$ cat config.mk
export PLATFORM = asap7
export DESIGN_NAME = hazard_ctrl
export DESIGN_NICKNAME = d
export VERILOG_FILES = /design/src/rtl/hazard_ctrl.sv
export SDC_FILE = /design/constraint.sdc
export NUM_CORES = 1
export LEC_CHECK = 0
export BUFFER_PORTS_ARGS = -buffer_cell BUFx2_ASAP7_75t_R
export CORE_MARGIN = 1
export CORE_UTILIZATION = 25
export CORNER = TC
export DETAILED_ROUTE_END_ITERATION = 8
export GPL_TIMING_DRIVEN = 0
export PLACE_DENSITY = 0.47
export SKIP_CTS_REPAIR_TIMING = 1
export SYNTH_ARGS = -nofsm -noshare
export SYNTH_HDL_FRONTEND = slang
export SYNTH_SLANG_ARGS = --single-unit
$ cat constraint.sdc
# times in ps, capacitances in fF
create_clock -name clk -period 870 [get_ports clk]
set_clock_uncertainty 5 [all_clocks]
set_input_delay 217.5 -clock clk [delete_from_list [all_inputs] [get_ports clk]]
set_output_delay 217.5 -clock clk [all_outputs]
set_load 5 [all_outputs]
$ cat src/rtl/hazard_ctrl.sv
// hazard_ctrl: producer-side hazard controller for the 5-stage core.
// It decides, every cycle, which pipeline registers advance, which are
// turned into bubbles, and whether the PC moves. It covers the three
// hazards that forwarding cannot bypass:
//   - a data-memory access in MEM that has not been acknowledged (freeze),
//   - a taken branch/jump resolved in EX (wrong-path squash),
//   - a load in EX whose result is needed by the instruction in ID.
// A watchdog bounds the memory wait. A free-running counter records how
// many cycles the front end was held.
module hazard_ctrl #(
    parameter int REG_AW      = 5,
    parameter int MEM_TIMEOUT = 256,
    parameter int CNT_W       = 32
) (
    input  logic              clk,
    input  logic              rst_n,
    input  logic [REG_AW-1:0] id_rs1,
    input  logic [REG_AW-1:0] id_rs2,
    input  logic              id_use_rs1,
    input  logic              id_use_rs2,
    input  logic [REG_AW-1:0] id_ex_rd,
    input  logic              id_ex_memread,
    input  logic              ex_branch_taken,
    input  logic              mem_req,
    input  logic              mem_ack,
    output logic              pc_en,
    output logic              if_id_en,
    output logic              if_id_flush,
    output logic              id_ex_en,
    output logic              id_ex_flush,
    output logic              ex_mem_en,
    output logic              mem_wb_bubble,
    output logic              mem_timeout,
    output logic [CNT_W-1:0]  stall_cnt
);

    // Wait counter is wide enough to hold MEM_TIMEOUT-1, its terminal value.
    localparam int                WCNT_W   = (MEM_TIMEOUT > 2) ? $clog2(MEM_TIMEOUT) : 1;
    localparam logic [WCNT_W-1:0] WCNT_MAX = WCNT_W'(MEM_TIMEOUT - 1);
    localparam logic [WCNT_W-1:0] WCNT_ONE = WCNT_W'(1);

    // FSM encoding kept as plain constants for compatibility with older tools.
    localparam logic [1:0] RUN      = 2'b00;
    localparam logic [1:0] MEM_WAIT = 2'b01;

    logic [1:0]        state;
    logic [1:0]        state_nxt;
    logic [WCNT_W-1:0] wcnt;
    logic [WCNT_W-1:0] wcnt_nxt;

    logic in_run;
    logic in_wait;
    logic wait_start;
    logic wait_expire;
    logic freeze;
    logic rs1_hit;
    logic rs2_hit;
    logic load_use;

    // Decode the current memory-handshake situation.
    always_comb begin
        in_run      = (state == RUN);
        in_wait     = (state == MEM_WAIT);
        // A request that is not acknowledged in its first cycle opens a wait.
        wait_start  = in_run & mem_req & ~mem_ack;
        // The watchdog fires on the last allowed wait cycle without an ack;
        // that cycle is released rather than frozen.
        wait_expire = in_wait & ~mem_ack & (wcnt == WCNT_MAX);
        freeze      = wait_start | (in_wait & ~mem_ack & (wcnt != WCNT_MAX));
    end

    // Detect a load in EX feeding a register the ID instruction reads.
    // x0 is hard-wired to zero, so a load targeting it never creates a hazard.
    always_comb begin
        rs1_hit  = id_use_rs1 & (id_rs1 == id_ex_rd);
        rs2_hit  = id_use_rs2 & (id_rs2 == id_ex_rd);
        load_use = id_ex_memread & (id_ex_rd != '0) & (rs1_hit | rs2_hit);
    end

    // Next-state and wait-counter logic for the memory-wait FSM.
    always_comb begin
        state_nxt = state;
        wcnt_nxt  = wcnt;
        case (state)
            RUN: begin
                wcnt_nxt = '0;
                if (wait_start) begin
                    state_nxt = MEM_WAIT;
                    // The first stalled cycle has already elapsed on entry.
                    wcnt_nxt  = WCNT_ONE;
                end
            end
            MEM_WAIT: begin
                if (mem_ack || wait_expire) begin
                    // Normal completion or forced release: either way the
                    // pipeline resumes and the counter starts fresh.
                    state_nxt = RUN;
                    wcnt_nxt  = '0;
                end else begin
                    wcnt_nxt = wcnt + WCNT_ONE;
                end
            end
            default: begin
                // Unused encodings recover to RUN.
                state_nxt = RUN;
                wcnt_nxt  = '0;
            end
        endcase
    end

    // FSM state and wait counter; reset abandons any outstanding wait.
    always_ff @(posedge clk or negedge rst_n) begin
        if (!rst_n) begin
            state <= RUN;
            wcnt  <= '0;
        end else begin
            state <= state_nxt;
            wcnt  <= wcnt_nxt;
        end
    end

    // Pipeline enables and flushes, highest-priority hazard first.
    always_comb begin
        pc_en         = 1'b1;
        if_id_en      = 1'b1;
        if_id_flush   = 1'b0;
        id_ex_en      = 1'b1;
        id_ex_flush   = 1'b0;
        ex_mem_en     = 1'b1;
        mem_wb_bubble = 1'b0;
        if (!rst_n) begin
            // While in reset nothing advances and every stage holds a bubble.
            pc_en         = 1'b0;
            if_id_en      = 1'b0;
            if_id_flush   = 1'b1;
            id_ex_en      = 1'b0;
            id_ex_flush   = 1'b1;
            ex_mem_en     = 1'b0;
            mem_wb_bubble = 1'b1;
        end else if (freeze) begin
            // Hold every register upstream of MEM/WB. No flushes here, so a
            // taken branch sitting in EX survives the freeze and is acted on
            // in the cycle the memory releases.
            pc_en         = 1'b0;
            if_id_en      = 1'b0;
            id_ex_en      = 1'b0;
            ex_mem_en     = 1'b0;
            mem_wb_bubble = 1'b1;
        end else begin
            if (ex_branch_taken) begin
                // IF and ID hold wrong-path instructions; any load-use
                // match against them is meaningless.
                if_id_flush = 1'b1;
                id_ex_flush = 1'b1;
            end else if (load_use) begin
                // One-cycle stall: hold IF/ID and PC, insert a bubble into
                // EX, let the load move on to MEM where forwarding reaches it.
                pc_en       = 1'b0;
                if_id_en    = 1'b0;
                id_ex_flush = 1'b1;
            end
            if (wait_expire) begin
                // The abandoned access returned no valid data; keep it out
                // of the register file.
                mem_wb_bubble = 1'b1;
            end
        end
    end

    // One-cycle pulse reporting a watchdog-forced release.
    always_ff @(posedge clk or negedge rst_n) begin
        if (!rst_n) begin
            mem_timeout <= 1'b0;
        end else begin
            mem_timeout <= wait_expire;
        end
    end

    // Count every cycle the PC was held; wraps naturally at 2^CNT_W.
    always_ff @(posedge clk or negedge rst_n) begin
        if (!rst_n) begin
            stall_cnt <= '0;
        end else if (!pc_en) begin
            stall_cnt <= stall_cnt + CNT_W'(1);
        end
    end

endmodule

# Word level (Yosys, flattened, before mapping)
# Cells that the tools add are included.
[op_classes]
eq_ne = 7
n_mux = 22
addsub = 2
bitwise_logic = 12
reduce_logical = 4
[ops]
columns = ["op", "n"]
rows = [
  ["$add A32 B1 Y32 const B", 1],
  ["$mux W1", 17],
  ["$pmux W8 S2", 1],
  ["$eq A5 B5 Y1", 2],
  ["$and A1 B1 Y1", 9],
  ["$add A8 B1 Y8 const B", 1],
  ["$eq A8 B8 Y1 const B", 1],
  ["$mux W8", 1],
  ["$ne A8 B8 Y1 const B", 1],
  ["$reduce_bool A5 Y1", 1],
  ["$mux W2", 2],
  ["$ne A2 B1 Y1 const B", 2],
  ["$pmux W2 S2", 1],
  ["$eq A2 B1 Y1 const B", 1],
  ["$logic_not A2 Y1", 1],
  ["$or A1 B1 Y1", 2],
  ["$reduce_and A2 Y1", 1],
  ["$logic_or A1 B1 Y1", 1],
  ["$not A1 Y1", 1],
]
[totals]
input_bits = 23
regBits = 43

# Depth between registers and ports, before layout
# Gate-level depths: netlist of the first run.
[logic_depth]
ltp_word = 8
mapped_depth = 8

# Worst setup path after synthesis of the first run
# OpenSTA, ideal clock, no wires.
[synth_path]
kind = "input to output"
startpoint = "input port mem_ack"
endpoint = "output port pc_en"
n_path_buf = 2
cell_stages = 7
required_time_ps = 647.5
arrival_ps = 436.8
setup_slack_ps = 210.7
cell_sequence = "NOR2x1 -> OA21x2 -> OR3x1 -> AO21x1 -> INVx1 -> BUFx2 -> BUFx2"
[synth_via]
elab_chain_cells = 6
word_cells_on_any_way = 7
classes_between = "2 x mux; 5 x bitwise"
[synth_lines]
columns = ["item", "line_no", "rtl"]
rows = [
  ["from (decl)", "25", "input logic mem_ack,"],
  ["$not A1 Y1 (*)", "65, 69", ""],
  ["$and A1 B1 Y1 (2 in a row)", "69", "freeze = wait_start | (in_wait & ~mem_ack & (wcnt != WCNT_MAX));"],
  ["$or A1 B1 Y1 (*)", "69", ""],
  ["$mux W1 (*) (2 in a row)", "--", ""],
  ["to (decl)", "26", "output logic pc_en,"],
]
# Every way passes the cells marked *; elsewhere a longest branch is shown, timed or not.

# Worst setup path after layout of the first run
[layout_path]
startpoint = "input port rst_n"
endpoint = "output port pc_en"
[layout_via]
elab_chain_cells = 1
[layout_lines]
columns = ["item", "line_no", "rtl"]
rows = [
  ["from (decl)", "16", "input logic rst_n,"],
  ["$mux W1", "131", "if (!rst_n) begin"],
]
# No other way between the ends.

==> summary.md, run 1 <==
| Metric | Value |
|---|---|
| Cell with the most instances on the worst path | `BUFx2_ASAP7_75t_R` |
| Worst Path Max Fanout | `43` |
| Starting density of the core | `roughly 25%` |
| Routed length on M2 | `276 um` |
| Die width | `13.5 um` |
| Net switching power of the design | `~71 uW` |
| Number of remaining DRC errors | `0` |
| Design internal power | `between 100 and 150 uW` |
| Main combinational cell family by area after synthesis | `simple AND/OR/NAND/NOR gates` |
| Number of design-rule violations left by the first detailed-router iteration | `29` |
| Number of H-tree branching levels | `2` |
| Wire per inst | `~1.6 um` |
| Class of the most critical setup path | `in2out` |
| Final routed wirelength across all metal layers | `647 um` |
| Worst reg2reg setup slack | `463 ps` |
| Type of the most critical hold path | `reg2reg` |
| Placed cell count | `~400` |
| Share of synthesized cell area in and, or, nand and nor gates | `between 20% and 30%` |
| Top-level I/O count | `63` |
| Final Hold Violating Endpoints | `0` |
| CP max-delay cell | `BUFx2_ASAP7_75t_R` |
| Final Slew Violations | `0` |
| Number of gates on the worst path with buffers counted | `8` |
| Area Growth Syn to Fin | `29.8%` |
| Compound-Gate Fraction of Synth Area | `under 10%` |
| ANT cells | `0` |
| Via count | `about 2200` |
| Number of optimization iterations in the first detailed-route pass | `2` |
| WP data arrival | `approximately 560 ps` |
| FF-to-FF End | `stall_cnt[31]` |
| Leading cell type in the layout, fill and taps excluded | `BUFx2_ASAP7_75t_R` |
| Post-DP HPWL | `~500 um` |
| Clock slew at reported path FFs | `27 ps` |
| Startpoint kind of the worst setup timing path | `input port` |
| Leading cell types in the layout, fill and taps excluded | `67 x BUFx2_ASAP7_75t_R, 42 x DFFASRHQNx1_ASAP7_75t_R, 42 x TIEHIx1_ASAP7_75t_R` |
| Worst-margin pin slew | `199 ps` |
| Count of nets left with antenna violations after detail routing | `0` |
| Weighted congestion at the end of routability-driven global placement | `0.510` |
| Total congestion overflow | `0` |
| Required time of the critical path | `~650 ps` |
| Capture point of the critical path | `pc_en` |
| Clock Sink Count | `42` |
| PwrDens | `4050 nW/um2` |
| Number of maximum-capacitance constraint violations | `0` |
| Clock latency at the later pin of the worst-skew pair | `around 60 ps` |
| Switching Fraction | `approximately two fifths` |
| Xor and xnor fraction of the mapped netlist area | `a little under a fifth` |
| Synth Cell Area | `32.8 um2` |
| Combinational fraction of design power | `between 30% and 40%` |
| Yosys warnings | `1` |
| Layout cell share with drive strength beyond 1 | `around two fifths` |
| Sequential-to-total area share from yosys stat | `about 49%` |
| Run status | `finished, final reports clean` |
| RSZ-0062 raised after global routing | `false` |
| Number of buffers inserted by port buffering | `62` |
| Routed length on M4 | `around 54 um` |
| Filler instances | `642` |
| Standby leakage power | `roughly 0.026 uW` |
| Post-layout nets | `approximately 350` |
| Maximum count of clock buffers along a single path | `2` |
| Number of placement rows | `42` |
| Kind of cell adding the most delay to the critical path | `buffers and inverters` |
| Root Driver | `BUFx4_ASAP7_75t_R` |
| Sequential fraction of design power | `between 40% and 50%` |
| GRT Resource Usage Total | `under 10%` |
| Post-route clock period utilization | `~90%` |
| Reg2Reg Depth | `7` |
| Final setup violation count | `0` |
| Yosys reg bits | `between 40 and 50` |
| DIE AREA | `around 180 um2` |
| Gate Count Post-Synth | `214` |
| Pin count of the biggest net entering global routing | `44` |
| Avg Cell Area, Syn | `about 0.15 um2` |
| Post-DR vias/cell | `around 5.4` |
| Max stage delay on crit path | `85 ps` |
| Post-route insts no fill | `slightly above 400` |
| Power share of the clock group | `just under 20%` |
| Worst max-slew margin expressed relative to the limit | `37.8%` |
| Core Region | `between 100 and 150 um2` |
| Total clock buffers created by CTS | `5` |
| Clock period minus worst slack | `780 ps` |
| Launching element of the worst setup path | `rst_n` |
| Adder-Cell Fraction of Synth Area | `0%` |
| Vias in the first global route | `roughly 2200` |
| VDD IR max | `about 0.00081 V` |
| Detailed-routed wire length on M3 | `around 300 um` |
| CP Cell Sequence | `BUFx2 > INVx1 > OR3x1 > AO21x1 > INVx1 > BUFx2 > BUFx2 > BUFx2` |
| Source of the worst register-to-register timing path | `stall_cnt[0]` |
| Final-layout setup total negative slack | `0 ps` |
| Synth unique cells | `25` |
| Floorplan die height | `approximately 13 um` |
| Fmax | `between 1 and 1.5 GHz` |
| CP bufs+invs | `6` |
| CTS tree | `built` |
| Endpoint class of the critical path | `primary output` |
| Global-route wire length before repair | `between 1000 and 1500 um` |
[metal layers]
metal	vias up	track usage (%)	share of wire, %
M7	-	0	0
M6	0	0	0
M5	0	1.11	2.8
M4	31	2.42	8.3
M3	99	8.60	46
M2	1212	10.2	43
M1	866	-	-
[power groups by stage]
stage / registers, uW / clock network, uW / logic, uW
floorplan: 69.5 / 0 / 51.6
global placement: 71.0 / 0 / 69.1
detailed placement: 71.3 / 0 / 69.3
CTS: 69.7 / 35.5 / 69.5
global route: 70.6 / 37.0 / 71.6
finish: 69.7 / 34.2 / 68.5
[registers in the layout, summed over array words and instances (netlist names)]
register	flops
mem_timeout	1
wcnt	8
state	1
stall_cnt	32
[per-stage QoR]
| step | power (uW) | worst slack [ps] | utilization, % | hold slack [ps] | area, um2 |
|---|---|---|---|---|---|
| floorplan | 121 | 211 | - | 50.1 | 34.6 |
| global placement | 140 | 83.6 | 32.2 | 53.2 | 41.6 |
| detailed placement | 141 | 81.8 | 32.2 | 52.8 | 41.6 |
| CTS | 175 | 81.7 | 32.9 | 52.4 | 42.6 |
| global route | 179 | 63.5 | 32.9 | 54.1 | 42.6 |
| finish | 172 | 89.7 | 32.9 | 51.7 | 42.6 |
[synth_stat cells]
cell	n	area share, %
AO21x1_ASAP7_75t_R	5	1.3
DFFASRHQNx1_ASAP7_75t_R	42	49
AO32x1_ASAP7_75t_R	1	0.36
BUFx2_ASAP7_75t_R	5	1.1
AND4x1_ASAP7_75t_R	2	0.62
OA21x2_ASAP7_75t_R	1	0.31
OR4x2_ASAP7_75t_R	2	0.71
XOR2x2_ASAP7_75t_R	2	0.98
AOI21x1_ASAP7_75t_R	1	0.36
OAI21x1_ASAP7_75t_R	7	2.5
XNOR2x1_ASAP7_75t_R	3	1.6
XNOR2x2_ASAP7_75t_R	33	16
OR5x1_ASAP7_75t_R	6	2.1
OR3x2_ASAP7_75t_R	1	0.31
NOR2x1_ASAP7_75t_R	6	1.6
AND2x2_ASAP7_75t_R	10	2.7
TIEHIx1_ASAP7_75t_R	1	0.13
NOR3x1_ASAP7_75t_R	1	0.49
OR4x1_ASAP7_75t_R	14	4.4
INVx1_ASAP7_75t_R	40	5.3
OR3x1_ASAP7_75t_R	18	4.8
AND3x1_ASAP7_75t_R	6	1.6
OR2x2_ASAP7_75t_R	3	0.80
BUFx6f_ASAP7_75t_R	1	0.44
NAND2x1_ASAP7_75t_R	3	0.80
[worst min path at each step]
stage               startpoint  endpoint  slack, ps  cells past startpoint
floorplan              wcnt[7]   wcnt[7]         50                      1
global placement       wcnt[7]   wcnt[7]         53                      1
detailed placement     wcnt[7]   wcnt[7]         53                      1
CTS                    wcnt[7]   wcnt[7]         52                      1
global route           wcnt[7]   wcnt[7]         54                      1
finish                 wcnt[7]   wcnt[7]         52                      1
[cell type report]
cell class / count / area [um2] / area share (%)
sequential: 42 / 15.9 / 37.4
buffer: 6 / 0.510 / 1.20
timing repair buffer: 62 / 4.52 / 10.6
tie: 42 / 1.84 / 4.32
multi-input combinational: 125 / 14.6 / 34.2
tap: 84 / 2.45 / 5.75
inverter: 40 / 1.75 / 4.11
clock buffer: 5 / 0.510 / 1.20
clock inverter: 3 / 0.496 / 1.16
[kinds of logic (layout without fill, tap and decap cells)]
group / after synthesis / count (layout)
compound gates: 15 / 15
xor+xnor: 38 / 38
flops: 42 / 42
buf+inv: 46 / 116
simple gates: 72 / 72
other cells: 1 / 42
Power figures use the tool's default switching activity.
==> run 2: changes to the inputs <==
CTS_BUF_LIST = BUFx8_ASAP7_75t_R   (was not set)
==> summary.md, run 2 (synthesis results as in run 1) <==
| Metric | Value |
|---|---|
| Final Hold Violating Endpoints | `0 (unchanged)` |
| Fmax | `1.28 GHz (about the same)` |
| Standby leakage power | `0.0269 uW (+2.3%)` |
| Placed cell count | `401 (unchanged)` |
| Post-DP HPWL | `496 um (unchanged)` |
| Number of placement rows | `42 (unchanged)` |
| Layout cell share with drive strength beyond 1 | `39.4% (unchanged)` |
| FF/Latch Area | `15.9 um2 (unchanged)` |
| Via count | `2205 (-0.14%)` |
| Die width | `13.5 um (unchanged)` |
| Worst-margin pin slew | `199 ps (+0.0185 ps)` |
| Combinational fraction of design power | `37.5% (-2.2 points)` |
| Area Growth Syn to Fin | `30.9%` |
| Flip-flop count of the largest register after layout | `32 (unchanged)` |
| Worst reg2reg setup slack | `465 ps (+2 ps)` |
| Number of remaining DRC errors | `0 (unchanged)` |
| Root Driver | `BUFx8_ASAP7_75t_R` |
| Clock period minus worst slack | `780 ps (-0.480 ps)` |
| Placed standard-cell area | `41.6 um2 (unchanged)` |
| Type of the most critical hold path | `reg2reg` |
| Final routed wirelength across all metal layers | `646 um (-0.15%)` |
| Total clock buffers created by CTS | `5 (unchanged)` |
| CP max-delay cell | `BUFx2_ASAP7_75t_R` |
| CP bufs+invs | `6 (unchanged)` |
| PwrDens | `4250 nW/um2 (+4.9%)` |
| Number of maximum-capacitance constraint violations | `0 (unchanged)` |
| Number of H-tree branching levels | `2 (unchanged)` |
| Required time of the critical path | `648 ps (about the same)` |
| Number of buffers inserted by port buffering | `62 (unchanged)` |
| Kind of cell adding the most delay to the critical path | `buffers and inverters` |
| Cell with the most instances on the worst path | `BUFx2_ASAP7_75t_R` |
| Worst Path Max Fanout | `43 (unchanged)` |
| Vias in the first global route | `2178 (+0.092%)` |
| Wire per inst | `1.58 um (-0.15%)` |
| Final setup violation count | `0 (unchanged)` |
| Launching element of the worst setup path | `rst_n` |
| Source of the worst register-to-register timing path | `stall_cnt[0]` |
| FF-to-FF End | `stall_cnt[31]` |
| Leading cell type in the layout, fill and taps excluded | `BUFx2_ASAP7_75t_R` |
| Leading cell types in the layout, fill and taps excluded | `67 x BUFx2_ASAP7_75t_R, 42 x DFFASRHQNx1_ASAP7_75t_R, 42 x TIEHIx1_ASAP7_75t_R` |
| Starting density of the core | `25.4% (unchanged)` |
| Count of nets left with antenna violations after detail routing | `0 (unchanged)` |
| Switching Fraction | `39.1% (-1.9 points)` |
| DIE AREA | `181 um2 (unchanged)` |
| Post-route insts no fill | `409 (unchanged)` |
| Filler instances | `639 (-0.47%)` |
| Post-route design area | `42.9 um2 (+0.86%)` |
| Class of the most critical setup path | `in2out` |
| Clock slew at reported path FFs | `18 ps (-9 ps)` |
| Global-route wire length before repair | `1050 um (+0.29%)` |
| ANT cells | `0 (unchanged)` |
| Clock latency at the later pin of the worst-skew pair | `50 ps (-10 ps)` |
| Startpoint kind of the worst setup timing path | `input port` |
| Worst max-slew margin expressed relative to the limit | `37.8% (about the same)` |
| Max stage delay on crit path | `85 ps (about the same)` |
| GRT Resource Usage Total | `4.56% (+0.020 points)` |
| Weighted congestion at the end of routability-driven global placement | `0.510 (unchanged)` |
| Sequential fraction of design power | `38.4% (-2.0 points)` |
| Largest register by flop count | `stall_cnt` |
| Total congestion overflow | `0 (unchanged)` |
| Total power after layout | `182 uW (+5.8%)` |
| Endpoint class of the critical path | `primary output` |
| CP Cell Sequence | `BUFx2 > INVx1 > OR3x1 > AO21x1 > INVx1 > BUFx2 > BUFx2 > BUFx2` |
| Final Slew Violations | `0 (unchanged)` |
| CTS tree | `built` |
| RSZ-0062 raised after global routing | `false` |
| Post-layout nets | `347 (unchanged)` |
| Final hold slack | `52.6 ps (+0.847 ps)` |
| Capture point of the critical path | `pc_en` |
| Multi-input logic area | `14.6 um2 (unchanged)` |
| Pin count of the biggest net entering global routing | `44 (unchanged)` |
| Power share of the clock group | `24.1% (+4.3 points)` |
| Reg2Reg Depth | `7 (unchanged)` |
| Maximum count of clock buffers along a single path | `2 (unchanged)` |
| Registers with the most flip-flops | `stall_cnt (32), wcnt (8)` |
| Final-layout setup total negative slack | `0 ps (unchanged)` |
| VDD IR max | `0.000852 V (+5.3%)` |
| Top-level I/O count | `63 (unchanged)` |
| Net switching power of the design | `71.3 uW (+0.87%)` |
| Clock Sink Count | `42 (unchanged)` |
| WP data arrival | `557 ps (about the same)` |
| Core Region | `129 um2 (unchanged)` |
| Post-DR vias/cell | `5.39 (-0.14%)` |
| Number of design-rule violations left by the first detailed-router iteration | `29 (unchanged)` |
| Run status | `finished, final reports clean` |
| Post-route clock period utilization | `89.6% (about the same)` |
| Number of gates on the worst path with buffers counted | `8 (unchanged)` |
| Design internal power | `111 uW (+9.3%)` |
| Floorplan die height | `13.5 um (unchanged)` |
| Number of optimization iterations in the first detailed-route pass | `2 (unchanged)` |
[run 2: cell type report]
type | count | area share, %
Sequential cell | 42 | 37.1
Clock buffer | 5 | 2.04
Tap cell | 84 | 5.70
Inverter | 40 | 4.07
Clock inverter | 3 | 1.15
Multi-Input combinational cell | 125 | 34.0
Buffer | 6 | 1.19
Timing Repair Buffer | 62 | 10.5
Tie cell | 42 | 4.28
[run 2: worst min path at each step]
stage / start / end / slack [ps] / cells after the start
floorplan: wcnt[7] / wcnt[7] / 50 / 1
global placement: wcnt[7] / wcnt[7] / 53 / 1
detailed placement: wcnt[7] / wcnt[7] / 53 / 1
CTS: wcnt[7] / wcnt[7] / 53 / 1
global route: wcnt[7] / wcnt[7] / 55 / 1
finish: wcnt[7] / wcnt[7] / 53 / 1
[run 2: per-stage QoR]
step           util (%)  worst slack, ps
3_3_place_gp       32.2             83.6
4_1_cts            33.2             81.7
5_1_grt            33.2             63.5
3_5_place_dp       32.2             81.8
2_1_floorplan         -              211
6_report           33.2             90.2
[run 2: routing by layer]
| metal | global-route usage, % | wire length, um |
|---|---|---|
| M7 | 0 | 0 |
| M6 | 0 | 0 |
| M5 | 1.18 | 18 |
| M4 | 2.42 | 55 |
| M3 | 8.62 | 299 |
| M2 | 10.2 | 273 |
[run 2: power groups by stage]
stage | Clock [uW] | Sequential [uW] | Combinational, uW
global route | 47.0 | 70.9 | 71.6
global placement | 0 | 71.0 | 69.1
detailed placement | 0 | 71.3 | 69.3
CTS | 45.3 | 70.0 | 69.5
floorplan | 0 | 69.5 | 51.6
finish | 44.0 | 70.0 | 68.5
